## config.mk

```make
export PLATFORM = asap7
export DESIGN_NAME = irq_ctrl_flat
export DESIGN_NICKNAME = d
export VERILOG_FILES = /design/src/rtl/irq_ctrl_if.sv /design/src/rtl/irq_ctrl.sv /design/src/flat_wrapper.sv
export SDC_FILE = /design/constraint.sdc
export NUM_CORES = 1
export LEC_CHECK = 0
export BUFFER_PORTS_ARGS = -buffer_cell BUFx4_ASAP7_75t_R
export CAP_MARGIN = 20
export CORE_UTILIZATION = 54
export CORNER = BC
export CTS_BUF_LIST = BUFx4_ASAP7_75t_R
export CTS_CLUSTER_DIAMETER = 15
export DETAILED_ROUTE_END_ITERATION = 6
export GPL_TIMING_DRIVEN = 0
export HOLD_SLACK_MARGIN = 5.0
export PLACE_DENSITY_LB_ADDON = 0.3
export SYNTH_ARGS = -nofsm -noshare
export SYNTH_HDL_FRONTEND = slang
export SYNTH_SLANG_ARGS = --single-unit
```

## constraint.sdc

```tcl
# times in ps, capacitances in fF
create_clock -name clk_i -period 190 [get_ports clk_i]
set_input_delay 38 -clock clk_i [delete_from_list [all_inputs] [get_ports clk_i]]
set_output_delay 38 -clock clk_i [all_outputs]
set_load 0.5 [all_outputs]
```

## src/rtl/irq_ctrl_if.sv

```systemverilog
// rtl/irq_ctrl_if.sv - request/code/acknowledge handshake between irq_ctrl and the core
interface irq_ctrl_if #(
    parameter int CODE_W = 8
) ();
    logic              irq_req_o;
    logic [CODE_W-1:0] irq_code_bo;
    logic              irq_ack_i;

    // the interrupt controller drives request and code, the core answers with ack
    modport master (
        output irq_req_o,
        output irq_code_bo,
        input  irq_ack_i
    );

    modport slave (
        input  irq_req_o,
        input  irq_code_bo,
        output irq_ack_i
    );
endinterface

```

## src/rtl/irq_ctrl.sv

```systemverilog
// rtl/irq_ctrl.sv - multi-channel edge/level interrupt controller, fixed priority, optional input sync (IRQ_CTRL_SYNC_EN)
module irq_ctrl #(
    parameter int NUM_IRQ   = 8,
    parameter int CODE_W    = 8,
    parameter int CODE_BASE = 3
) (
    input  logic               clk_i,
    input  logic               rst_n_i,
    input  logic [NUM_IRQ-1:0] irq_i,
    input  logic [NUM_IRQ-1:0] irq_edge_i,
    input  logic [NUM_IRQ-1:0] irq_en_i,
    irq_ctrl_if.master         core_if,
    output logic [NUM_IRQ-1:0] irq_pending_bo
);
    localparam int IDX_W = (NUM_IRQ > 1) ? $clog2(NUM_IRQ) : 1;

    typedef enum logic {
        S_IDLE = 1'b0,
        S_REQ  = 1'b1
    } state_t;

    logic [NUM_IRQ-1:0] irq_s;
    logic [NUM_IRQ-1:0] irq_prev_q, irq_prev_d;
    logic [NUM_IRQ-1:0] pend_q, pend_d;
    logic [NUM_IRQ-1:0] irq_event;
    logic [NUM_IRQ-1:0] eligible;
    logic [NUM_IRQ-1:0] clr_mask;
    logic [IDX_W-1:0]   sel_q, sel_d;
    logic [IDX_W-1:0]   win_idx;
    logic               win_valid;
    logic               ack_accept;
    logic               req_q, req_d;
    logic [CODE_W-1:0]  code_q, code_d;
    state_t             state_q, state_d;

`ifdef IRQ_CTRL_SYNC_EN
    logic [NUM_IRQ-1:0] sync1_q, sync1_d;
    logic [NUM_IRQ-1:0] sync2_q, sync2_d;

    // two-stage synchroniser feeding the detector
    always_comb begin
        sync1_d = irq_i;
        sync2_d = sync1_q;
    end

    // synchroniser flops, cleared so a line high at release still looks like a rising edge
    always_ff @(posedge clk_i or negedge rst_n_i) begin
        if (!rst_n_i) begin
            sync1_q <= '0;
            sync2_q <= '0;
        end else begin
            sync1_q <= sync1_d;
            sync2_q <= sync2_d;
        end
    end

    assign irq_s = sync2_q;
`else
    assign irq_s = irq_i;
`endif

    // event detection, pending update (set beats clear) and lowest-index arbitration
    always_comb begin
        irq_prev_d = irq_s;
        irq_event  = (irq_edge_i & irq_s & ~irq_prev_q) | (~irq_edge_i & irq_s);
        eligible   = pend_q & irq_en_i;
        ack_accept = (state_q == S_REQ) && core_if.irq_ack_i;
        clr_mask   = ack_accept ? (NUM_IRQ'(1) << sel_q) : '0;
        pend_d     = (pend_q & ~clr_mask) | (irq_event & irq_en_i);
        win_valid  = 1'b0;
        win_idx    = '0;
        for (int i = NUM_IRQ - 1; i >= 0; i--) begin
            if (eligible[i]) begin
                win_valid = 1'b1;
                win_idx   = IDX_W'(i);
            end
        end
    end

    // request FSM: latch a winner in IDLE, hold it untouched until the core acks
    always_comb begin
        state_d = state_q;
        sel_d   = sel_q;
        req_d   = req_q;
        code_d  = code_q;
        case (state_q)
            S_IDLE: begin
                if (win_valid) begin
                    state_d = S_REQ;
                    sel_d   = win_idx;
                    req_d   = 1'b1;
                    code_d  = CODE_W'(CODE_BASE) + CODE_W'(win_idx);
                end
            end
            S_REQ: begin
                if (core_if.irq_ack_i) begin
                    state_d = S_IDLE;
                    req_d   = 1'b0;
                    code_d  = '0;
                end
            end
            default: begin
                state_d = S_IDLE;
                req_d   = 1'b0;
                code_d  = '0;
            end
        endcase
    end

    // state, pending and output registers
    always_ff @(posedge clk_i or negedge rst_n_i) begin
        if (!rst_n_i) begin
            state_q    <= S_IDLE;
            irq_prev_q <= '0;
            pend_q     <= '0;
            sel_q      <= '0;
            req_q      <= 1'b0;
            code_q     <= '0;
        end else begin
            state_q    <= state_d;
            irq_prev_q <= irq_prev_d;
            pend_q     <= pend_d;
            sel_q      <= sel_d;
            req_q      <= req_d;
            code_q     <= code_d;
        end
    end

    assign core_if.irq_req_o   = req_q;
    assign core_if.irq_code_bo = code_q;
    assign irq_pending_bo      = pend_q;
endmodule

```

## src/flat_wrapper.sv

```systemverilog
// flat-port wrapper written by rule: the top's interface ports become plain ports
module irq_ctrl_flat 
#(
    parameter int NUM_IRQ   = 8,
    parameter int CODE_W    = 8,
    parameter int CODE_BASE = 3
)
  (clk_i, rst_n_i, irq_i, irq_edge_i, irq_en_i, irq_pending_bo, core_if_irq_req_o, core_if_irq_code_bo, core_if_irq_ack_i);
  irq_ctrl_if #(.CODE_W(CODE_W)) core_if_i ();
  input  logic clk_i;
  input  logic rst_n_i;
  input  logic [NUM_IRQ-1:0] irq_i;
  input  logic [NUM_IRQ-1:0] irq_edge_i;
  input  logic [NUM_IRQ-1:0] irq_en_i;
  output logic [NUM_IRQ-1:0] irq_pending_bo;
  output wire logic [$bits(core_if_i.irq_req_o)-1:0] core_if_irq_req_o;
  output wire logic [$bits(core_if_i.irq_code_bo)-1:0] core_if_irq_code_bo;
  input wire logic [$bits(core_if_i.irq_ack_i)-1:0] core_if_irq_ack_i;
  assign core_if_irq_req_o = core_if_i.irq_req_o;
  assign core_if_irq_code_bo = core_if_i.irq_code_bo;
  assign core_if_i.irq_ack_i = core_if_irq_ack_i;
  irq_ctrl #(.NUM_IRQ(NUM_IRQ), .CODE_W(CODE_W), .CODE_BASE(CODE_BASE)) u_core (.clk_i(clk_i), .rst_n_i(rst_n_i), .irq_i(irq_i), .irq_edge_i(irq_edge_i), .irq_en_i(irq_en_i), .core_if(core_if_i), .irq_pending_bo(irq_pending_bo));
endmodule
```

==> results of run 1 <==
==> logic make-up (layout without fill, tap and decap cells) <==
kind of cell / count (synthesis) / in the layout / synth area share [%]
AOI/OAI and AO/OA: 38 / 38 / 22.6
buffers and inverters: 35 / 94 / 10.1
and+or+nand+nor: 33 / 33 / 16.8
DFF: 25 / 25 / 50.1
other: 2 / 29 / 0.462
==> stage by stage <==
step / hold WS [ps] / TNS [ps]
floorplan: 21.1 / 0
global placement: 38.7 / -2.09
detailed placement: 38.7 / -4.00
CTS: 10.9 / 0
global route: 10.0 / -2.84
finish: 11.1 / 0
==> per-layer routing <==
| metal | up-vias | part of all wire (%) | routed length [microns] | GRT usage (%) |
|---|---|---|---|---|
| M1 | 583 | - | - | - |
| M2 | 765 | 32 | 119 | 16.4 |
| M3 | 123 | 49 | 184 | 16.2 |
| M4 | 26 | 12 | 45 | 3.10 |
| M5 | 0 | 6.2 | 23 | 3.00 |
| M6 | 0 | 0 | 0 | 0 |
| M7 | - | 0 | 0 | 0 |
==> timing repair <==
item,CTS,global route
resized for setup,0,1
pin swaps,1,4
setup buffers,3,4
endpoints found under the hold margin,27,0
hold buffers,9,0
setup endpoints to repair,2,3
==> power breakdown <==
group          internal (mW)  leakage [nW]  switching, mW
Sequential             0.265          3.01         0.0532
Clock                 0.0416         0.294         0.0628
Combinational          0.244          11.3          0.187
Total                  0.551          14.6          0.303
==> worst max-delay path by stage <==
stage                                   from  depth (start not counted)                             to
floorplan           u_core.irq_pending_bo[6]                          6  u_core.core_if.irq_code_bo[0]
global placement                 irq_en_i[6]                          6                u_core.sel_q[0]
detailed placement               irq_en_i[6]                          6                u_core.sel_q[0]
CTS                 u_core.irq_pending_bo[5]                          6                u_core.sel_q[0]
global route        u_core.irq_pending_bo[2]                          6  u_core.core_if.irq_code_bo[0]
finish              u_core.irq_pending_bo[2]                          6                u_core.sel_q[0]
==> worst max-delay path: cells and delay by family, from the launching register on <==
| family | cells | cell delay, ps |
|---|---|---|
| simple gates | 3 | 79 |
| flops | 1 | 48 |
| compound gates | 2 | 37 |
| buf+inv | 1 | 12 |
==> cell type report <==
type	instances	area (sq um)	share of cell area (%)
inverters	30	1.55	5.73
plain buffers	5	0.365	1.35
clock buffers	3	0.306	1.13
repair buffers	55	5.25	19.4
well taps	42	1.22	4.54
flip-flops and latches	25	9.48	35.1
tie cells	29	1.27	4.70
multi-input cells	71	7.46	27.7
clock inverters	1	0.0875	0.324
==> placed cells by master, fill, tap and decap left out, types with 5 or more instances in the layout <==
cell type	synthesis	routed
BUFx3	0	7
AO21x1	12	12
AND2x2	5	5
OA211x2	11	11
BUFx4	0	42
OR3x1	6	6
BUFx2	5	14
NAND2x1	6	6
TIEHIx1	1	25
DFFASRHQNx1	25	25
INVx1	21	21
==> state kept, by name, indices dropped and copies added (netlist names) <==
name	count
u_core.irq_pending_bo	8
u_core.irq_prev_q	8
u_core.core_if.irq_code_bo	4
u_core.sel_q	3
u_core.core_if.irq_req_o	1
u_core.state_q	1
==> metrics.md, run 1 <==
| Metric | Value |
|---|---|
| DRC viols | 0 |
| Reg-to-reg setup timing slack | about 0.015 ps |
| Outcome | complete, no violations |
| Worst-path clk slew | 21 ps |
| Fin. Hold Viols | 0 |
| Routed wire length | between 300 and 400 microns |
| Starting Density | 56.7% |
| Startpoint Class | flop |
| Die Span Y | 7.92 microns |
| Final core utilization | 80.9% |
| Total of max-cap violations | 0 |
| H-tree depth | 1 |
| Tightest Pin Transition | about 47 ps |
| TritonCTS clock tree | done |
| Initial drt markers | 40 |
| DR pass1 iterations | 2 |
| Overflow left after global routing | 0 |
| RR Endpoint | u_core.sel_q[0] |
| Cell Rows | 21 |
| Die Area | 62.7 sq um |
| CP required | 218 ps |
| Slew Viols, Final | 0 |
| RSZ-0062 raised after global routing | yes |
| Synth async-reset ratio | 100% |
| Post-route cell area | 27.0 sq um |
| RePlAce Congestion | 0.528 |
| Synth top area cells | DFFASRHQNx1, OA211x2, AO21x1, INVx1, NAND2x1 |
| VDD IR-drop max | 0.0252 V |
| Antenna cell count | 0 |
| Via density | ~5.7 |
| Biggest area consumer among synthesized cells | DFFASRHQNx1 |
| Vias in the first global route | 1461 |
| Syn avg cell area | roughly 0.14 sq um |
| Synth warnings | 1 |
| Commonest cells in the netlist | DFFASRHQNx1, INVx1, AO21x1, OA211x2 |
| CTS sink cnt | 25 |
| Critical-path top delay cell | DFFASRHQNx1 |
| DR WL/cell | 1.43 microns |
| Layout Cells excl Fill | 261 |
| Layout area overhead | 42.6% |
| Largest net degree at the start of global routing | 26 |
| #FFs+latches synth | 25 |
| Final setup fails | 0 |
| Hold Crit Depth | 2 |
| Total CTS buffers | 3 |
| Top-count cell post-synth | DFFASRHQNx1 |
| Area of the mapped netlist | between 15 and 20 sq um |
| Final Critical Period | 190 ps |
| Worst flop-to-flop path startpoint | u_core.irq_pending_bo[2] |
| Total number of vias | between 1000 and 1500 |
| Top_reg_cell synth | DFFASRHQNx1 |
| Tcrit/Tclk final | 100% |
| Post-synth top area share | 50.1% |
| Crit path kind | reg2reg |
| Critical path's largest stage delay | between 40 and 50 ps |
| Share of post-route cells with drive strength above 1 | 46.6% |
| Nets | 247 |
| HP Start | irq_i[2] |
| Critical path arrival | around 220 ps |
| Final Total Pwr | about 0.85 mW |
| Root Buffer | BUFx4 |
| # port buffers | 39 |
| Min-Delay Endpoint | u_core.irq_prev_q[2] |
| Post-DP Area | 25.3 sq um |
| Pre-CTS setup slack | -2.09 ps |
| Crit Path Max Fanout | 4 |
| Die Span X | 7.92 microns |
| Core Area | 33.4 sq um |
| Post-Syn Instances | ~130 |
| Critical Path End Type | flop |
| HPWL Detailed | 293 microns |
| Rel. slew slack | 85.2% |
| Clock Skews | 2.52 ps |
| Synth cell types | 30 |
| Pleak | 14.6 nW |
| Critical-path cell list | INVx2, AO22x2, OR5x2, NAND2x2, OR2x2, OA21x2 |
| Placed cell count | 241 |
| Ports | 44 |
| Max Clock Freq | 5.26 GHz |
| Hold Crit Class | in2reg |
| Fill count | 155 |
| Power per cell area | about 32000 mW/mm^2 |
| Antenna Nets Post-Route | 0 |
| GR Util All Layers | 7.87% |
| Global-route wire length before repair | roughly 620 microns |
| Final setup margin | 0.0154 ps |
| Maximum clock insertion buffer count | 2 |
| R2r worst-path depth | 6 |
| Post-synthesis sequential area ratio | between 50% and 60% |
| Worst-skew pair later-pin latency | between 40 and 50 ps |
Note: power is estimated with default switching activity, not from simulation.
==> run 2, diff against run 1 <==
CTS_BUF_LIST = BUFx8_ASAP7_75t_R   (was BUFx4_ASAP7_75t_R)
==> metrics.md, run 2 (synthesis gave the netlist of run 1 again) <==
| Metric | Value |
|---|---|
| DR WL/cell | 1.53 microns (was 1.43 microns) |
| Power per cell area | 33900 mW/mm^2 (was 31600 mW/mm^2) |
| VDD IR-drop max | 0.0263 V (was 0.0252 V) |
| DR pass1 iterations | 2 (unchanged) |
| GRT M4 Usage | 3.17% (was 3.10%) |
| Post-route cell area | 26.7 sq um (was 27.0 sq um) |
| Antenna Nets Post-Route | 0 (unchanged) |
| Die Span X | 7.92 microns (unchanged) |
| CTS sink cnt | 25 (unchanged) |
| GR Util All Layers | 7.49% (was 7.87%) |
| Final setup fails | 0 (unchanged) |
| Crit Path Max Fanout | 4 (unchanged) |
| Total number of vias | 1503 (was 1497) |
| Die Span Y | 7.92 microns (unchanged) |
| Worst flop-to-flop path startpoint | u_core.irq_pending_bo[0] (was u_core.irq_pending_bo[2]) |
| Root Buffer | BUFx8 (was BUFx4) |
| HP Start | irq_i[2] (unchanged) |
| Critical Path End Type | flop (unchanged) |
| Total CTS buffers | 3 (unchanged) |
| Worst-skew pair later-pin latency | 36 ps (was 41 ps) |
| Max Clock Freq | 5.33 GHz (was 5.26 GHz) |
| Initial drt markers | 64 (was 40) |
| Area occupied by multi-input gates | 7.46 sq um (unchanged) |
| Placed cell count | 241 (unchanged) |
| Top Usage Layer GRT | M2 (unchanged) |
| # port buffers | 39 (unchanged) |
| Post-DP Area | 25.3 sq um (unchanged) |
| Tcrit/Tclk final | 98.7% (was 100%) |
| Die Area | 62.7 sq um (unchanged) |
| Leading cell types in the layout, fill and taps excluded | BUFx4, DFFASRHQNx1, TIEHIx1 (unchanged) |
| Core Area | 33.4 sq um (unchanged) |
| RePlAce Congestion | 0.528 (unchanged) |
| Critical path arrival | 209 ps (was 218 ps) |
| Pleak | 14.8 nW (was 14.6 nW) |
| Startpoint Class | flop (unchanged) |
| Routed wire length | 386 microns (was 373 microns) |
| Clock Skews | 2.44 ps (was 2.52 ps) |
| M2 Use GR | 15.8% (was 16.4%) |
| RR Endpoint | u_core.sel_q[0] (unchanged) |
| Slew Viols, Final | 0 (unchanged) |
| Reg-to-reg setup timing slack | 3 ps (was 0.02 ps) |
| Hold Crit Class | in2reg (unchanged) |
| TritonCTS clock tree | done (unchanged) |
| HPWL Detailed | 293 microns (unchanged) |
| Fill count | 160 (was 155) |
| DRC viols | 0 (unchanged) |
| Overflow left after global routing | 0 (unchanged) |
| Min-Delay Endpoint | u_core.irq_prev_q[2] (unchanged) |
| Rel. slew slack | 85.3% (was 85.2%) |
| Global-route wire length before repair | 598 microns (was 622 microns) |
| H-tree depth | 1 (unchanged) |
| CP required | 211 ps (was 218 ps) |
| Ports | 44 (unchanged) |
| Maximum clock insertion buffer count | 2 (unchanged) |
| M3 Usage GRT | 15.2% (was 16.2%) |
| Layout Cells excl Fill | 253 (was 261) |
| Cell Rows | 21 (unchanged) |
| Largest net degree at the start of global routing | 26 (unchanged) |
| Via density | 5.94 (was 5.74) |
| Final Critical Period | 187 ps (was 190 ps) |
| Crit path kind | reg2reg (unchanged) |
| Most common cell after layout, fill and taps aside | BUFx4 (unchanged) |
| Antenna cell count | 0 (unchanged) |
| Outcome | complete, no violations (unchanged) |
| Vias in the first global route | 1442 (was 1461) |
| Hold Crit Depth | 1 (was 2) |
| Layout area overhead | 41.1% (was 42.6%) |
| Starting Density | 56.7% (unchanged) |
| Nets | 239 (was 247) |
| R2r worst-path depth | 6 (unchanged) |
| Fin. Hold Viols | 0 (unchanged) |
| Total of max-cap violations | 0 (unchanged) |
| Tightest Pin Transition | 46.9 ps (was 47.4 ps) |
| Worst-path clk slew | 15 ps (was 21 ps) |
| Share of post-route cells with drive strength above 1 | 44.5% (was 46.6%) |
| Final Total Pwr | 0.904 mW (was 0.854 mW) |
| FF+latch area | 9.48 sq um (unchanged) |
-- run 2: through the flow --
stage	setup TNS (ps)	utilization, %	setup WS, ps	hold slack, ps
floorplan	0	-	7.29	21.1
global placement	-2.09	75.8	-1.23	38.7
detailed placement	-4.00	75.8	-2.09	38.7
CTS	-0.287	77.9	-0.287	6.51
global route	-0.0279	80.0	-0.0279	5.26
finish	0	80.0	2.51	5.80
-- run 2: area by class of cell --
type | instances | share of cell area, %
buffer | 5 | 1.37
multi-input combinational | 71 | 28.0
sequential | 25 | 35.5
inverter | 30 | 5.79
timing repair buffer | 47 | 17.7
clock inverter | 1 | 0.328
tap | 42 | 4.59
clock buffer | 3 | 1.97
tie | 29 | 4.75
-- run 2: what timing repair did --
| item | in CTS | in global routing |
|---|---|---|
| pin swaps | 1 | 3 |
| hold buffers | 0 | 0 |
| setup buffers | 1 | 7 |
| endpoints found under the setup margin | 2 | 2 |
| gates resized for setup | 0 | 1 |
-- run 2: critical path, stage by stage, from the launching register on --
cell and delay [ps]:
DFFASRHQNx1 49, INVx3 8, AO22x2 20, OR5x2 46, NAND2x2 15, OR2x2 18, OA21x2 16
-- run 2: worst max-delay path by stage --
stage               slack, ps                            end                     start
CTS                      -0.3                u_core.sel_q[0]  u_core.irq_pending_bo[0]
global route            -0.03  u_core.core_if.irq_code_bo[0]  u_core.irq_pending_bo[0]
floorplan                   7  u_core.core_if.irq_code_bo[0]  u_core.irq_pending_bo[6]
detailed placement         -2                u_core.sel_q[0]               irq_en_i[6]
global placement           -1                u_core.sel_q[0]               irq_en_i[6]
finish                      3                u_core.sel_q[0]  u_core.irq_pending_bo[0]
-- run 2: layer usage --
layer  vias to the layer above  routed length [microns]  part of all wire (%)
M7                           -                        0                     0
M3                         116                      192                    50
M6                           0                        0                     0
M4                          26                       44                    11
M5                           0                       23                   6.0
M2                         794                      125                    32
M1                         567                        -                     -
-- run 2: power by group --
part | switching (mW) | internal [mW]
Clock | 0.0664 | 0.0752
Sequential | 0.0526 | 0.267
Combinational | 0.193 | 0.250
Total | 0.312 | 0.591
==> run 3, diff against run 2 <==
CORE_ASPECT_RATIO = 0.5   (was default)
==> metrics.md, run 3 (synthesis gave the netlist of run 1 again) <==
| Metric | Value |
|---|---|
| Placed cell count | 229 (was 241) |
| DR WL/cell | 1.59 microns (was 1.53 microns) |
| RSZ-0062 raised after global routing | yes |
| Layout area overhead | 39.1% (was 41.1%) |
| Critical Path End Type | flop (unchanged) |
| Power per cell area | 34000 mW/mm^2 (was 33900 mW/mm^2) |
| H-tree depth | 1 (unchanged) |
| Sequential power share | 35.6% (was 35.3%) |
| Critical path arrival | 213 ps (was 209 ps) |
| WHS | 5.54 ps (was 5.80 ps) |
| Pleak | 14.6 nW (was 14.8 nW) |
| Nets | 240 (was 239) |
| Crit Path Max Fanout | 6 (was 4) |
| Initial drt markers | 64 (unchanged) |
| M2 Use GR | 16.6% (was 15.8%) |
| DRC viols | 0 (unchanged) |
| Critical-path top delay cell | DFFASRHQNx1 (unchanged) |
| Outcome | finished, violations left (was complete, no violations) |
| Routed wire length | 384 microns (was 386 microns) |
| Sum of negative setup slack | -2.68 ps (was 0 ps) |
| Fin. Hold Viols | 0 (unchanged) |
| Failing checks | negative setup slack |
| Sw frac | 33.9% (was 34.6%) |
| Clock Skews | 2.38 ps (was 2.44 ps) |
| Critical path's largest stage delay | 49 ps (about the same) |
| Ports | 44 (unchanged) |
| Layout Cells excl Fill | 242 (was 253) |
| Hold buffers post-CTS | 0 (unchanged) |
| CP required | 211 ps (about the same) |
| Die Area | 64.2 sq um (was 62.7 sq um) |
| Root Buffer | BUFx8 (unchanged) |
| Total CTS buffers | 3 (unchanged) |
| Critical-path cell list | INVx3, AO22x2, OR5x2, AND2x4, OR3x1, NAND2x1 (was INVx3, AO22x2, OR5x2, NAND2x2, OR2x2, OA21x2) |
| Slew Viols, Final | 0 (unchanged) |
| Maximum clock insertion buffer count | 2 (unchanged) |
| Die Span X | 10.4 microns (was 7.92 microns) |
| Internal power | 0.592 mW (was 0.591 mW) |
| Antenna Nets Post-Route | 0 (unchanged) |
| Combinational Power Share | 49.4% (was 49.0%) |
| Worst-path clk slew | 15 ps (about the same) |
| Total of max-cap violations | 0 (unchanged) |
| Final Critical Period | 191 ps (was 187 ps) |
| Leading cell types in the layout, fill and taps excluded | BUFx4, DFFASRHQNx1, TIEHIx1 (unchanged) |
| Worst-skew pair later-pin latency | 36 ps (about the same) |
| Share of post-route cells with drive strength above 1 | 44.3% (was 44.5%) |
| Final setup margin | -1.46 ps (was 2.51 ps) |
| GR Util All Layers | 7.83% (was 7.49%) |
| Tcrit/Tclk final | 101% (was 98.7%) |
| Max Clock Freq | 5.22 GHz (was 5.33 GHz) |
| GRT M4 Usage | 3.49% (was 3.17%) |
| Tightest Pin Transition | 55.1 ps (was 46.9 ps) |
| Hold Crit Class | in2reg (unchanged) |
| Overflow left after global routing | 0 (unchanged) |
| Switching pwr | 0.303 mW (was 0.312 mW) |
| Startpoint Class | flop (unchanged) |
| Fill count | 160 (unchanged) |
| Antenna cell count | 0 (unchanged) |
| VDD IR-drop max | 0.00755 V (was 0.0263 V) |
| HPWL Detailed | 309 microns (was 293 microns) |
| Clock power frac | 15.1% (was 15.7%) |
| Global-route wire length before repair | 620 microns (was 598 microns) |
| Cell Rows | 15 (was 21) |
| Total number of vias | 1509 (was 1503) |
| Starting Density | 56.2% (was 56.7%) |
| Vias in the first global route | 1387 (was 1442) |
| CTS sink cnt | 25 (unchanged) |
| DR pass1 iterations | 2 (unchanged) |
| M3 Usage GRT | 15.2% (about the same) |
| # port buffers | 39 (unchanged) |
| Crit path kind | reg2reg (unchanged) |
| Die Span Y | 6.19 microns (was 7.92 microns) |
| Top Usage Layer GRT | M2 (unchanged) |
| TritonCTS clock tree | done (unchanged) |
| Most common cell after layout, fill and taps aside | BUFx4 (unchanged) |
| Via density | 6.24 (was 5.94) |
| Final setup fails | 2 (was 0) |
| Largest net degree at the start of global routing | 26 (unchanged) |
| Core Area | 33.7 sq um (was 33.4 sq um) |
| Rel. slew slack | 82.8% (was 85.3%) |
| RePlAce Congestion | 0.537 (was 0.528) |
==> run 3: critical path, delay by kind of cell (launching register included) <==
kind,cells,cell delay [ps]
AO/OA/AOI/OAI,1,20
AND/OR/NAND/NOR,4,97
buffers and inverters,1,9
flip-flops,1,49
==> run 3: timing repair <==
| item | 4_1_cts | 5_1_grt |
|---|---|---|
| setup buffers | 3 | 6 |
| pin swaps | 3 | 8 |
| setup endpoints to repair | 2 | 3 |
| resized for setup | 0 | 1 |
==> run 3: path summary, 6_finish.rpt <==
kind                                               startpoint  depth (start not counted)                             to  slack [ps]
max in group asynchronous                             rst_n_i                          1           u_core.irq_prev_q[1]         165
worst min register to register  u_core.core_if.irq_code_bo[3]                          1  u_core.core_if.irq_code_bo[3]          39
min in group asynchronous                             rst_n_i                          1  u_core.core_if.irq_code_bo[3]           7
worst max-delay path                 u_core.irq_pending_bo[0]                          6  u_core.core_if.irq_code_bo[0]          -1
worst min-delay path                                 irq_i[5]                          1           u_core.irq_prev_q[5]           6
worst max register to register       u_core.irq_pending_bo[0]                          6  u_core.core_if.irq_code_bo[0]          -1
==> run 3: per-layer routing <==
layer  up-vias  share of wire (%)  wire (microns)
M7           -                  0               0
M4          32                 13              48
M5           0                7.0              27
M6           0                  0               0
M1         569                  -               -
M3         126                 46             175
M2         782                 34             132
==> run 3: power by group through the flow <==
stage	Clock (mW)	Combinational, mW	Sequential [mW]
finish	0.135	0.442	0.318
global route	0.140	0.461	0.322
CTS	0.135	0.405	0.319
detailed placement	0	0.387	0.325
global placement	0	0.380	0.324
floorplan	0	0.267	0.320
==> run 3: stage by stage <==
stage	util, %	cell area (sq um)	setup WS (ps)	total power, mW
after floorplan	-	20.1	7.29	0.587
after global placement	74.1	25.0	-1.29	0.704
after detailed placement	74.1	25.0	-3.27	0.712
after CTS	76.6	25.8	0.171	0.859
after global routing	78.2	26.3	-3.49	0.923
final	78.2	26.3	-1.46	0.895
==> run 3: cell type report <==
class,count,area [sq um],area share [%]
tie,29,1.27,4.82
multi-input combinational,71,7.46,28.3
timing repair buffer,48,4.77,18.1
tap,30,0.875,3.32
sequential,25,9.48,36.0
buffer,5,0.365,1.38
clock buffer,3,0.525,1.99
inverter,30,1.55,5.87
clock inverter,1,0.0437,0.166
